--- src/rtl/axis_frame_writer_pkg.sv ---
// Shared types and constants for the AXI-Stream ping-pong frame writer.
package axis_frame_pkg;

  // Capture FSM: FILL accepts beats, STALL holds off while both banks are full
  typedef enum logic [0:0] {
    FILL  = 1'b0,
    STALL = 1'b1
  } frame_state_e;

  localparam int FRAME_CNT_W = 16;

  // RAM address is {bank, ch, sample_addr}
  function automatic int frame_addr_w(input int log2_depth, input int log2_ch);
    return 1 + log2_ch + log2_depth;
  endfunction

endpackage

--- src/rtl/axis_frame_writer_addr_gen.sv ---
// Beat position counters and RAM address formation for axis_frame_writer.
// Define BIT_REVERSE_EN to store samples in bit-reversed order (FFT input);
// channel and bank fields are never reversed.
module frame_addr_gen
  import axis_frame_pkg::*;
#(
  parameter int LOG2_DEPTH = 6,
  parameter int LOG2_CH    = 0,
  parameter int ADDR_W     = frame_addr_w(LOG2_DEPTH, LOG2_CH)
) (
  input  logic              clk,
  input  logic              reset,
  input  logic              advance,
  input  logic              restart,
  input  logic              bank,
  output logic [ADDR_W-1:0] addr,
  output logic              final_beat
);

  localparam int CNT_W = LOG2_CH + LOG2_DEPTH;

  // ch_cnt occupies the low LOG2_CH bits and sample_cnt the high LOG2_DEPTH
  // bits, so a single increment carries from channel wrap into sample count.
  logic [CNT_W-1:0]      beat_cnt;
  logic [LOG2_DEPTH-1:0] sample_cnt;
  logic [LOG2_DEPTH-1:0] sample_addr;

  assign sample_cnt = beat_cnt[CNT_W-1:LOG2_CH];
  assign final_beat = &beat_cnt;

  // Advance on every accepted beat; a tlast beat restarts the frame
  always_ff @(posedge clk) begin
    if (reset || (advance && restart)) begin
      beat_cnt <= '0;
    end else if (advance) begin
      beat_cnt <= beat_cnt + 1'b1;
    end
  end

`ifdef BIT_REVERSE_EN
  // Mirror the sample index across LOG2_DEPTH bits
  always_comb begin
    sample_addr = '0;
    for (int unsigned i = 0; i < LOG2_DEPTH; i++) begin
      sample_addr[i] = sample_cnt[LOG2_DEPTH-1-i];
    end
  end
`else
  // Natural sample order
  always_comb begin
    sample_addr = sample_cnt;
  end
`endif

  if (LOG2_CH > 0) begin : g_ch
    assign addr = {bank, beat_cnt[LOG2_CH-1:0], sample_addr};
  end else begin : g_no_ch
    assign addr = {bank, sample_addr};
  end

endmodule

--- src/rtl/axis_frame_writer.sv ---
// AXI-Stream frame writer into a two-bank (ping-pong) block RAM with
// back-pressure, frame-complete signalling and tlast framing checks.
// Define BIT_REVERSE_EN for bit-reversed sample addressing within a bank.
module axis_frame_writer
  import axis_frame_pkg::*;
#(
  parameter int DATA_W     = 32,
  parameter int LOG2_DEPTH = 6,
  parameter int LOG2_CH    = 0,
  parameter int ADDR_W     = frame_addr_w(LOG2_DEPTH, LOG2_CH)
) (
  input  logic                   clk,
  input  logic                   reset,
  input  logic [DATA_W-1:0]      s_axis_tdata,
  input  logic                   s_axis_tvalid,
  output logic                   s_axis_tready,
  input  logic                   s_axis_tlast,
  output logic                   ram_we,
  output logic [ADDR_W-1:0]      ram_addr,
  output logic [DATA_W-1:0]      ram_din,
  output logic                   frame_done,
  output logic                   frame_bank,
  output logic                   frame_avail,
  input  logic                   frame_release,
  output logic [FRAME_CNT_W-1:0] frame_count,
  output logic                   err_tlast_early,
  output logic                   err_tlast_missing,
  input  logic                   err_clear
);

  frame_state_e      state, state_next;
  logic [1:0]        full, full_next;
  logic              wr_bank, rd_bank;
  logic              hs, final_beat, complete, abort, release_ok;
  logic              complete_d;
  logic [ADDR_W-1:0] beat_addr;

  assign s_axis_tready = (state == FILL);
  assign hs            = s_axis_tvalid && s_axis_tready;
  assign complete      = hs && final_beat;
  assign abort         = hs && s_axis_tlast && !final_beat;
  // Announcement lags bank fill by a cycle, so also require a bank really full
  assign release_ok    = frame_release && frame_avail && (|full);

  frame_addr_gen #(
    .LOG2_DEPTH (LOG2_DEPTH),
    .LOG2_CH    (LOG2_CH),
    .ADDR_W     (ADDR_W)
  ) u_addr_gen (
    .clk        (clk),
    .reset      (reset),
    .advance    (hs),
    .restart    (s_axis_tlast),
    .bank       (wr_bank),
    .addr       (beat_addr),
    .final_beat (final_beat)
  );

  // Next bank occupancy and FSM; a release in the completion cycle can free
  // the bank we are about to switch to, in which case we keep filling.
  always_comb begin
    full_next = full;
    if (complete) full_next[wr_bank] = 1'b1;
    if (release_ok) full_next[rd_bank] = 1'b0;
    state_next = state;
    case (state)
      FILL:    if (complete && full_next[~wr_bank]) state_next = STALL;
      STALL:   if (release_ok) state_next = FILL;
      default: state_next = FILL;
    endcase
  end

  // FSM, bank pointers and completed-frame counter
  always_ff @(posedge clk) begin
    if (reset) begin
      state       <= FILL;
      full        <= '0;
      wr_bank     <= 1'b0;
      rd_bank     <= 1'b0;
      frame_count <= '0;
    end else begin
      state <= state_next;
      full  <= full_next;
      if (complete) begin
        wr_bank     <= ~wr_bank;
        frame_count <= frame_count + 1'b1;
      end
      if (release_ok) rd_bank <= ~rd_bank;
    end
  end

  // RAM write port and frame announcement registers
  always_ff @(posedge clk) begin
    if (reset) begin
      ram_we      <= 1'b0;
      ram_addr    <= '0;
      ram_din     <= '0;
      complete_d  <= 1'b0;
      frame_done  <= 1'b0;
      frame_avail <= 1'b0;
      frame_bank  <= 1'b0;
    end else begin
      ram_we <= hs;
      if (hs) begin
        ram_addr <= beat_addr;
        ram_din  <= s_axis_tdata;
      end
      complete_d  <= complete;
      frame_done  <= complete_d;
      frame_avail <= |full;
      frame_bank  <= rd_bank;
    end
  end

  // Sticky framing errors; a new error wins over a simultaneous clear
  always_ff @(posedge clk) begin
    if (reset) begin
      err_tlast_early   <= 1'b0;
      err_tlast_missing <= 1'b0;
    end else begin
      err_tlast_early   <= (err_tlast_early && !err_clear) || abort;
      err_tlast_missing <= (err_tlast_missing && !err_clear) || (complete && !s_axis_tlast);
    end
  end

endmodule

--- config.mk ---
export PLATFORM = ihp-sg13g2
export DESIGN_NAME = axis_frame_writer
export DESIGN_NICKNAME = d
export VERILOG_FILES = /design/src/rtl/axis_frame_writer_pkg.sv /design/src/rtl/axis_frame_writer_addr_gen.sv /design/src/rtl/axis_frame_writer.sv
export SDC_FILE = /design/constraint.sdc
export NUM_CORES = 1
export LEC_CHECK = 0
export BUFFER_PORTS_ARGS = -buffer_cell sg13g2_buf_2
export CAP_MARGIN = 15
export CORE_MARGIN = 17
export CORE_UTILIZATION = 49
export CTS_BUF_LIST = sg13g2_buf_8
export DETAILED_ROUTE_END_ITERATION = 7
export PLACE_DENSITY_LB_ADDON = 0.1
export SYNTH_ARGS = -nofsm -noshare
export SYNTH_HDL_FRONTEND = slang
export SYNTH_SLANG_ARGS = --single-unit
--- constraint.sdc ---
create_clock -name clk -period 1.1 [get_ports clk]
set_input_delay 0 -clock clk [delete_from_list [all_inputs] [get_ports clk]]
set_output_delay 0 -clock clk [all_outputs]
set_load 0.01 [all_outputs]
==> results of run 1 <==
## power breakdown
group | total (µW) | internal [µW] | switching [µW]
registers | 3700 | 3670 | 21.8
logic | 354 | 179 | 175
clock network | 1910 | 1160 | 745
total | 5960 | 5020 | 941
## repair_timing
item | CTS | global route
setup endpoints to repair | 2 | 15
setup buffers | 0 | 6
resized for setup | 3 | 9
hold endpoints to repair | 34 | 0
hold buffers | 34 | 0
pin swaps | 0 | 9
## registers in the layout, summed over array words and instances, names as in the netlist
| register | count |
|---|---|
| ram_we | 1 |
| full | 2 |
| state | 1 |
| frame_bank | 1 |
| u_addr_gen.beat_cnt | 6 |
| rd_bank | 1 |
| ram_din | 32 |
| ram_addr | 7 |
| frame_done | 1 |
| frame_avail | 1 |
| wr_bank | 1 |
| err_tlast_missing | 1 |
| frame_count | 16 |
| complete_d | 1 |
| err_tlast_early | 1 |
## worst reg2reg max path: stages (launching register included)
cell and delay, ns:
dfrbpq_2 0.18, and3_1 0.13, nand4_1 0.15, buf_2 0.14, nor4_2 0.15, mux2_1 0.19
## synth_stat cells (all sizes together)
| cell | n | area [µm²] |
|---|---|---|
| and3 | 2 | 25.4 |
| mux2 | 6 | 109 |
| or4 | 1 | 14.5 |
| and4 | 2 | 29.0 |
| nand3b | 6 | 76.2 |
| nand4 | 11 | 120 |
| nor2b | 7 | 63.5 |
| buf | 24 | 198 |
| and2 | 4 | 38.1 |
| o21ai | 9 | 81.6 |
| a21o | 2 | 25.4 |
| tiehi | 1 | 7.26 |
| xor2 | 5 | 72.6 |
| nor2 | 25 | 181 |
| inv | 10 | 54.4 |
| xnor2 | 5 | 72.6 |
| nand3 | 8 | 72.6 |
| dfrbpq | 73 | 3580 |
| nor4 | 3 | 32.7 |
| a21oi | 51 | 463 |
| nor3 | 5 | 45.4 |
| nand2b | 2 | 18.1 |
| or3 | 1 | 12.7 |
| nand2 | 87 | 631 |
## cells by family after synthesis
kind of cell | synth area share, %
simple gates | 22.6
compound gates | 9.46
mux | 1.81
other cells | 0.121
flops | 59.4
buf+inv | 4.19
xor+xnor | 2.41
## final cells by class
cell class	instances	area share [%]
flip-flops and latches	73	40.6
repair buffers	194	22.0
multi-input cells	242	25.2
clock buffers	17	4.55
clock inverters	15	0.926
tie cells	73	6.01
inverters	10	0.618
## routing by layer
layer	wire length, µm	vias to the layer above	part of all wire [%]
Metal5	0	-	0
Metal4	202	0	1.6
Metal3	5130	41	41
Metal2	7180	1320	57
Metal1	-	1691	-
## metrics by stage
stage	cells	power, µW	setup TNS [ns]	setup WS [ns]	cell area (µm²)
after detailed placement	552	4000	0	0.00528	7680
after global routing	624	6150	-0.0318	-0.0277	8810
after CTS	618	5990	0	0.0109	8730
after floorplan	422	3860	-0.199	-0.0911	6550
final	624	5960	0	0.0376	8810
after global placement	552	3990	0	0.0286	7680
## worst max-delay path by stage
stage | depth (start not counted) | from | to | slack (ns)
2_1_floorplan | 5 | frame_count[1] | frame_count[12] | -0.09
3_3_place_gp | 5 | u_addr_gen.beat_cnt[4] | frame_count[12] | 0.03
3_5_place_dp | 5 | u_addr_gen.beat_cnt[4] | frame_count[10] | 0.005
4_1_cts | 5 | u_addr_gen.beat_cnt[4] | frame_count[10] | 0.01
5_1_grt | 5 | frame_count[3] | frame_count[10] | -0.03
6_report | 5 | frame_count[3] | frame_count[10] | 0.04
==> key figures, run 1 <==
Worst setup path
  – Max incr delay on CP: roughly 0.19 ns
  – Crit path max-delay family: simple AND/OR/NAND/NOR gates
  – Worst EP required: 1.21 ns
  – Reg2reg path depth: 5
  – R2R Path End: frame_count[10]
  – Worst Setup Start Kind: register
  – CP Data Arrival Time: approximately 1.2 ns
  – Worst path cell trace: and3_1, nand4_1, buf_2, nor4_2, mux2_1
  – Crit path buffers/inverters: 1
  – Critical path type: register to register
  – Worst Path Max Fanout: 6
  – CP max stage cell: mux2_1
  – RR Startpoint: frame_count[3]
  – Flop2flop setup slack: approximately 0.038 ns
  – Setup crit end kind: register

STA
  – Tcrit/Tclk final: a little over nine tenths
  – Final hold slack: between 0.015 and 0.02 ns
  – Max-fanout violation count: 1
  – FMAX: 0.941 GHz
  – Slew margin rel.: approximately nine tenths
  – RSZ-0062 raised after global routing: true
  – Clock Skew: around 0.0044 ns
  – Slew @ Worst Pin: between 0.2 and 0.25 ns
  – Final hold violation count: 0
  – Final Max Tran Viols: 0
  – Setup violations, final: 0
  – Post-route minimum period: roughly 1.1 ns

Routing
  – Vias: slightly above 3000
  – Via density per instance: between 4 and 5
  – Detailed Route Iter0 Violations: roughly 160
  – WL/cell: approximately 20 µm
  – Post-Route WL: between 10 and 15 mm
  – Remaining DRCs: 0
  – Final ANT Viol Nets: 0
  – DRT Pass-1 Iters: 4

Layout
  – Diode count: 0
  – Area of the multi-input gates: 2220 µm²
  – Fill count: about 520
  – Fraction of layout cells with a size suffix above 1: between 20% and 30%
  – Layout Nets: 649
  – Commonest non-fill, non-tap cell in the layout: buf_2
  – Final Util: between 70% and 80%
  – Commonest non-fill, non-tap cells in the layout: buf_2, nand2_1, tiehi
  – Reg area: 3580 µm²
  – Area Growth Syn to Fin: 46.4%

Die
  – FP Rows: 28
  – Die H: around 140 µm
  – Die width: roughly 140 µm
  – Tap cells: 0
  – Initial core utilization: 51.5%
  – Core ar.: between 10000 and 15000 µm²
  – Top-level I/O count: 100
  – Die area: approximately 21000 µm²

Worst hold path
  – Hold Startpoint: err_clear
  – Hold path depth: 3
  – Worst hold endpoint: err_tlast_early
  – Hold WC Path Type: input pin to register

Global route
  – Vias in the first global route: between 3000 and 4000
  – Largest net degree at the start of global routing: 17
  – Routing usage on Metal4: 0%
  – Antenna violations before repair: 0
  – Metal2 global-route usage: between 20% and 30%
  – GRT Max-Usage Layer: Metal2
  – First-pass GRT wire length: 19.6 mm
  – Metal3 usage: 12.4%
  – Remaining global-route overflow: 0
  – Gr usage total: slightly above 8%

Clocking
  – # H-tree levels: 4
  – Sink Count: 73
  – CTS clk-pin slew, worst paths: 0.03 ns
  – CTS tree: done
  – Clock latency on the worst-skew pair: 0.23 ns
  – CTS root buffer: buf_8
  – Max Root-Sink Buffers: 2
  – TritonCTS Buffers: 17

Run status
  – Run status: finished, violations left
  – Failing checks: fanout limit

Power and ir drop
  – Pwr per Cell Area: between 600 and 700 nW/µm²
  – VDD IR max: 9.56 mV
  – P_leak: 0.236 µW

Yosys
  – Post-synthesis register bit count: 73
  – Netlist cell types: 27
  – Yosys warnings: 1
  – Mapped Cells: 350
  – Seq/Total Area, Yosys: between 50% and 60%
  – Avg Cell Area, Syn: between 15 and 20 µm²
  – Post-Syn Area: 6020 µm²

Place
  – Port Buffer Count: 99
  – RD Place Congestion: a little over 0.5
  – Final HPWL DP: 9.35 mm

Job
  – Max_cap viols: 0
Power figures use the tool's default switching activity.
==> inputs of run 2 (changes only) <==
CORE_UTILIZATION = 54   (was 49)
clock period = 1 ns   (was 1.1 ns; I/O delays follow)
==> run 2 against run 1 <==
  * The run ends with fanout limit, setup timing unresolved
  * Sequential power is 10% higher
  * Register-to-register slack worse by 0.08 ns
  * Worst setup slack worse by 0.079 ns
  * First-iteration DRC count is 70% higher
  * Critical path depth is 1 higher
  * Clock power is 9% higher
  * Clock skew hardly changed
  * Total power is 10% higher
  * Critical path type unchanged
==> key figures, run 2 (synthesis gave the netlist of run 1 again) <==
STA
  – Final Max Tran Viols: 0 (unchanged)
  – Final hold slack: 0.128 ns (+0.110 ns)
  – Tcrit/Tclk final: 104% (+7.5 points)
  – FMAX: 0.961 GHz (+2.1%)
  – Post-route minimum period: 1.04 ns (-0.0215 ns)
  – Slew margin rel.: 91.1% (-0.58 points)
  – Max-fanout violation count: 1 (unchanged)
  – Clock Skew: 0.00415 ns (-0.000205 ns)
  – RSZ-0062 raised after global routing: true
  – Setup ws final: -0.0409 ns (-0.0785 ns)
  – Final hold violation count: 0 (unchanged)
  – Setup TNS: -0.232 ns (-0.232 ns)
  – Slew @ Worst Pin: 0.223 ns (+0.0146 ns)
  – Setup violations, final: 15 (+15)

Routing
  – Vias: 3278 (+7.4%)
  – Via density per instance: 5.07 (+3.7%)
  – Final ANT Viol Nets: 0 (unchanged)
  – WL/cell: 21.4 µm (+6.7%)
  – DRT Pass-1 Iters: 4 (unchanged)
  – Remaining DRCs: 0 (unchanged)
  – Post-Route WL: 13.8 mm (+10%)
  – Detailed Route Iter0 Violations: 269 (+70%)

Layout
  – Reg area: 3590 µm² (+0.20%)
  – Biggest registers after layout: ram_din x32, frame_count x16, ram_addr x7
  – Commonest non-fill, non-tap cell in the layout: buf_2
  – Area Growth Syn to Fin: 52.1%
  – Layout Nets: 671 (+3.4%)
  – Fraction of layout cells with a size suffix above 1: 25.7% (+2.8 points)
  – Max FFs per register: 32 (unchanged)
  – Area of the multi-input gates: 2280 µm² (+2.4%)
  – Fill count: 371 (-29%)
  – Commonest non-fill, non-tap cells in the layout: buf_2, nand2_1, tiehi
  – Largest reg by FF count: ram_din
  – Diode count: 0 (unchanged)

Die
  – Die H: 140 µm (-3.6%)
  – FP Rows: 27 (-3.6%)
  – Top-level I/O count: 100 (unchanged)
  – Die area: 19500 µm² (-7.1%)
  – Tap cells: 0 (unchanged)
  – Die width: 140 µm (-3.6%)
  – Core ar.: 10700 µm² (-8.2%)
  – Initial core utilization: 56.1% (+4.6 points)

Clocking
  – Max Root-Sink Buffers: 2 (unchanged)
  – CTS root buffer: buf_8
  – CTS clk-pin slew, worst paths: 0.03 ns (about the same)
  – # H-tree levels: 4 (unchanged)
  – Sink Count: 73 (unchanged)
  – CTS tree: done
  – TritonCTS Buffers: 17 (unchanged)
  – Clock latency on the worst-skew pair: 0.22 ns (about the same)

Worst setup path
  – Setup crit end kind: register
  – Critical path type: register to register
  – Flop2flop setup slack: -0.04 ns (-0.08 ns)
  – CP Data Arrival Time: 1.13 ns (-0.04 ns)
  – R2R Path End: frame_count[3]
  – Worst Path Max Fanout: 7 (+1)
  – Worst Setup Start Kind: register
  – RR Startpoint: u_addr_gen.beat_cnt[4]
  – Reg2reg path depth: 6 (+1)
  – CP startpoint: u_addr_gen.beat_cnt[4]
  – CP endpoint: frame_count[3]
  – Worst EP required: 1.09 ns (-0.12 ns)

Place
  – Port Buffer Count: 99 (unchanged)
  – RD Place Congestion: 0.500 (-3.1%)
  – Pre-CTS setup slack: -0.148 ns (-0.153 ns)
  – Final HPWL DP: 9.45 mm (+1.1%)

Global route
  – Antenna violations before repair: 0 (unchanged)
  – First-pass GRT wire length: 21.9 mm (+12%)
  – Largest net degree at the start of global routing: 17 (unchanged)
  – Remaining global-route overflow: 0 (unchanged)
  – Gr usage total: 9.87% (+1.6 points)
  – Vias in the first global route: 3372 (+7.7%)

Run status
  – Run status: finished, violations left
  – Failing checks: fanout limit, setup timing

Worst hold path
  – Hold WC Path Type: input pin to register

Power and ir drop
  – Pwr per Cell Area: 718 nW/µm² (+6.3%)
  – VDD IR max: 8.24 mV (-14%)
  – P_leak: 0.175 µW (-26%)

Job
  – Max_cap viols: 0 (unchanged)
-- run 2: final cells by class --
cell class | instances | area share [%]
Multi-Input combinational cell | 242 | 24.9
Timing Repair Buffer | 216 | 24.3
Clock buffer | 17 | 4.38
Inverter | 10 | 0.595
Tie cell | 73 | 5.79
Clock inverter | 15 | 0.892
Sequential cell | 73 | 39.2
-- run 2: critical path, cell delays in order (launching register included) --
cell and delay (ns):
dfrbpq_2 0.19, and4_2 0.21, buf_2 0.09, nand4_1 0.10, buf_4 0.12, or3_1 0.14, a21oi_2 0.07
-- run 2: what timing repair did --
action	4_1_cts	5_1_grt
setup endpoints to repair	28	38
resized for setup	14	15
endpoints found under the hold margin	34	0
pin swaps	19	16
setup buffers	8	5
hold buffers	35	0
gates cloned	0	0
-- run 2: metrics by stage --
step,util (%),instance area (µm²),power [µW],std cells
after CTS,84.4,9060,6590,642
after detailed placement,73.2,7860,4420,567
after global placement,73.2,7850,4410,566
after global routing,85.3,9160,6780,646
final,85.3,9160,6580,646
after floorplan,-,6570,4240,422
-- run 2: layer usage --
metal | GRT usage (%) | routed length, µm | part of all wire, %
Metal2 | 27.8 | 7800 | 56
Metal3 | 13.5 | 5420 | 39
Metal4 | 0 | 590 | 4.3
Metal5 | 0 | 19 | 0.14
-- run 2: worst min path at each step --
| stage | to | cells past startpoint | from |
|---|---|---|---|
| after floorplan | ram_din[0] | 2 | s_axis_tdata[0] |
| after global placement | ram_din[30] | 3 | s_axis_tdata[30] |
| after detailed placement | ram_din[15] | 3 | s_axis_tdata[15] |
| after CTS | rd_bank | 4 | frame_release |
| after global routing | rd_bank | 4 | frame_release |
| final | rd_bank | 4 | frame_release |
-- run 2: power by group --
part / total, µW / switching [µW] / internal [µW]
logic: 430 / 211 / 220
registers: 4070 / 24.6 / 4040
clock network: 2080 / 799 / 1280
==> inputs of run 3 (changes only) <==
==> constraint.sdc (replaced) <==
create_clock -name clk -period 1 [get_ports clk]
set_input_delay 0.2 -clock clk [delete_from_list [all_inputs] [get_ports clk]]
set_output_delay 0.2 -clock clk [all_outputs]
set_load 0.01 [all_outputs]
==> run 3 against run 2 <==
  * The run still ends with fanout limit, setup timing unresolved
  * Clock skew barely moved
  * Register-to-register slack got worse by 0.08 ns
  * Design area fell by 5.4%
  * Non-clock buffer count fell by 19
  * Die area did not move
  * Fmax fell by 6.9%
  * Combinational power fell by 23%
  * Routed wire length fell by 7.6%
  * First-iteration DRC count fell by 13%
  * Worst hold slack improved by 0.017 ns
  * Critical path depth did not move
  * Clock power barely moved
  * Critical endpoint is now frame_count[11]
  * Highest routed layer is now Metal4
==> key figures, run 3 (synthesis gave the netlist of run 1 again) <==
Run status
  – Run status: finished, violations left
  – Failing checks: fanout limit, setup timing

Clocking
  – TritonCTS Buffers: 17 (unchanged)
  – CTS tree: done
  – Max Root-Sink Buffers: 2 (unchanged)
  – CTS clk-pin slew, worst paths: 0.03 ns (about the same)
  – Clock latency on the worst-skew pair: 0.22 ns (about the same)
  – # H-tree levels: 4 (unchanged)
  – Sink Count: 73 (unchanged)
  – Hold-fix buffers at CTS: 0 (-100%)
  – CTS root buffer: buf_8

Layout
  – Fraction of layout cells with a size suffix above 1: 26.6% (+0.94 points)
  – Final Non-Filler Cells: 627 (-2.9%)
  – Final Util: 80.7% (-4.6 points)
  – Commonest non-fill, non-tap cell in the layout: buf_2
  – Diode count: 0 (unchanged)
  – Area Growth Syn to Fin: 43.9%
  – Layout Nets: 652 (-2.8%)
  – Commonest non-fill, non-tap cells in the layout: buf_2, nand2_1, tiehi
  – Max FFs per register: 32 (unchanged)
  – Biggest registers after layout: ram_din x32, frame_count x16, ram_addr x7
  – Largest reg by FF count: ram_din

STA
  – Clock Skew: 0.00448 ns (+0.000326 ns)
  – Setup ws final: -0.118 ns (-0.0769 ns)
  – Slew @ Worst Pin: 0.204 ns (-0.0188 ns)
  – Setup TNS: -0.922 ns (-0.690 ns)
  – Final hold violation count: 0 (unchanged)
  – Setup violations, final: 15 (unchanged)
  – Max-fanout violation count: 1 (unchanged)
  – Post-route minimum period: 1.12 ns (+0.0769 ns)
  – Final Max Tran Viols: 0 (unchanged)
  – Tcrit/Tclk final: 112% (+7.7 points)
  – RSZ-0062 raised after global routing: true
  – FMAX: 0.895 GHz (-6.9%)
  – Slew margin rel.: 91.9% (+0.75 points)

Place
  – Pre-CTS setup slack: -0.163 ns (-0.0156 ns)
  – RD Place Congestion: 0.506 (+1.1%)
  – Port Buffer Count: 99 (unchanged)
  – Final HPWL DP: 9.98 mm (+5.6%)
  – Placed cells: 578 (+1.9%)

Worst setup path
  – Flop2flop setup slack: -0.12 ns (-0.08 ns)
  – CP Data Arrival Time: 1.23 ns (+0.10 ns)
  – CP max stage cell: dfrbpq_2
  – Worst Setup Start Kind: register
  – Worst Path Max Fanout: 5 (-2)
  – Worst path cell trace: and3_1, nand4_1, buf_2, buf_1, nor3_2, mux2_1
  – Crit path buffers/inverters: 2 (unchanged)
  – Critical path type: register to register
  – Crit path max-delay family: simple AND/OR/NAND/NOR gates
  – Setup crit end kind: register
  – Max incr delay on CP: 0.19 ns (-0.02 ns)
  – Worst EP required: 1.11 ns (+0.02 ns)

Die
  – Die width: 140 µm (unchanged)
  – Core ar.: 10700 µm² (unchanged)
  – Initial core utilization: 56.1% (unchanged)
  – Die H: 140 µm (unchanged)
  – Top-level I/O count: 100 (unchanged)
  – Tap cells: 0 (unchanged)
  – FP Rows: 27 (unchanged)
  – Die area: 19500 µm² (unchanged)

Global route
  – First-pass GRT wire length: 19.5 mm (-11%)
  – Vias in the first global route: 3154 (-6.5%)
  – Remaining global-route overflow: 0 (unchanged)
  – Gr usage total: 8.82% (-1.1 points)
  – Largest net degree at the start of global routing: 17 (unchanged)
  – Antenna violations before repair: 0 (unchanged)

Routing
  – Vias: 3151 (-3.9%)
  – WL/cell: 20.4 µm (-4.8%)
  – Via density per instance: 5.03 (-0.96%)
  – Detailed Route Iter0 Violations: 233 (-13%)
  – Final ANT Viol Nets: 0 (unchanged)
  – Remaining DRCs: 0 (unchanged)
  – DRT Pass-1 Iters: 4 (unchanged)
  – Post-Route WL: 12.8 mm (-7.6%)

Power and ir drop
  – VDD IR max: 11.3 mV (+37%)
  – P_leak: 0.186 µW (+5.9%)
  – Sw Pwr: 1020 µW (-1.0%)
  – Tot Pwr: 6490 µW (-1.3%)
  – Internal: 5470 µW (-1.3%)
  – Comb pwr share: 5.1% (-1.4 points)
  – Pwr per Cell Area: 750 nW/µm² (+4.3%)
  – Sw Ratio: 15.8% (+0.042 points)
  – Sequential power share: 62.6% (+0.8 points)
  – Clk network pwr share: 32.3% (+0.7 points)

Job
  – Max_cap viols: 0 (unchanged)

Worst hold path
  – Hold WC Path Type: input pin to register
==> run 3: path summary, 6_finish.rpt <==
check / endpoint / startpoint / depth (start not counted)
hold / removal: ram_din[15] / s_axis_tdata[15] / 3
setup reg to reg: frame_count[11] / frame_count[2] / 6
setup / recovery: frame_count[11] / frame_count[2] / 6
hold reg to reg: frame_done / complete_d / 1
==> run 3: routing by layer <==
metal / part of all wire [%] / wire length, µm / global-route usage, % / vias up
Metal3: 39 / 5040 / 12.4 / 68
Metal1: - / - / - / 1690
Metal2: 58 / 7370 / 24.2 / 1393
Metal4: 2.9 / 366 / 0.143 / 0
Metal5: 0 / 0 / 0 / -
==> run 3: cell type report <==
cell class                 instances  area (µm²)
sequential                        73        3590
multi-input combinational        242        2270
fill                             442        2070
timing repair buffer             197        1730
tie                               73         530
clock buffer                      17         401
clock inverter                    15        81.6
inverter                          10        54.4
==> run 3: power groups by stage <==
stage / Combinational, µW / Clock (µW) / Sequential, µW
final: 331 / 2100 / 4070
after global routing: 369 / 2250 / 4070
after CTS: 320 / 2130 / 4070
after detailed placement: 317 / 0 / 4100
after global placement: 308 / 0 / 4100
after floorplan: 129 / 0 / 4110
==> run 3: metrics by stage <==
stage	cell area, µm²	hold slack [ns]
after detailed placement	7900	0.254
final	8660	0.145
after global routing	8660	0.132
after CTS	8520	0.135
after floorplan	6570	0.246
after global placement	7900	0.258
==> run 3: timing repair <==
action,CTS,global route
setup buffers,9,10
hold endpoints to repair,0,0
gates resized for setup,14,20
endpoints found under the setup margin,28,42
pin swaps,13,19
==> run 3: worst min-delay path: cells and delay by family <==
family	cells	cell delay (ns)
AOI/OAI and AO/OA	1	0.05
buffers and inverters	1	0.06
and+or+nand+nor	1	0.03
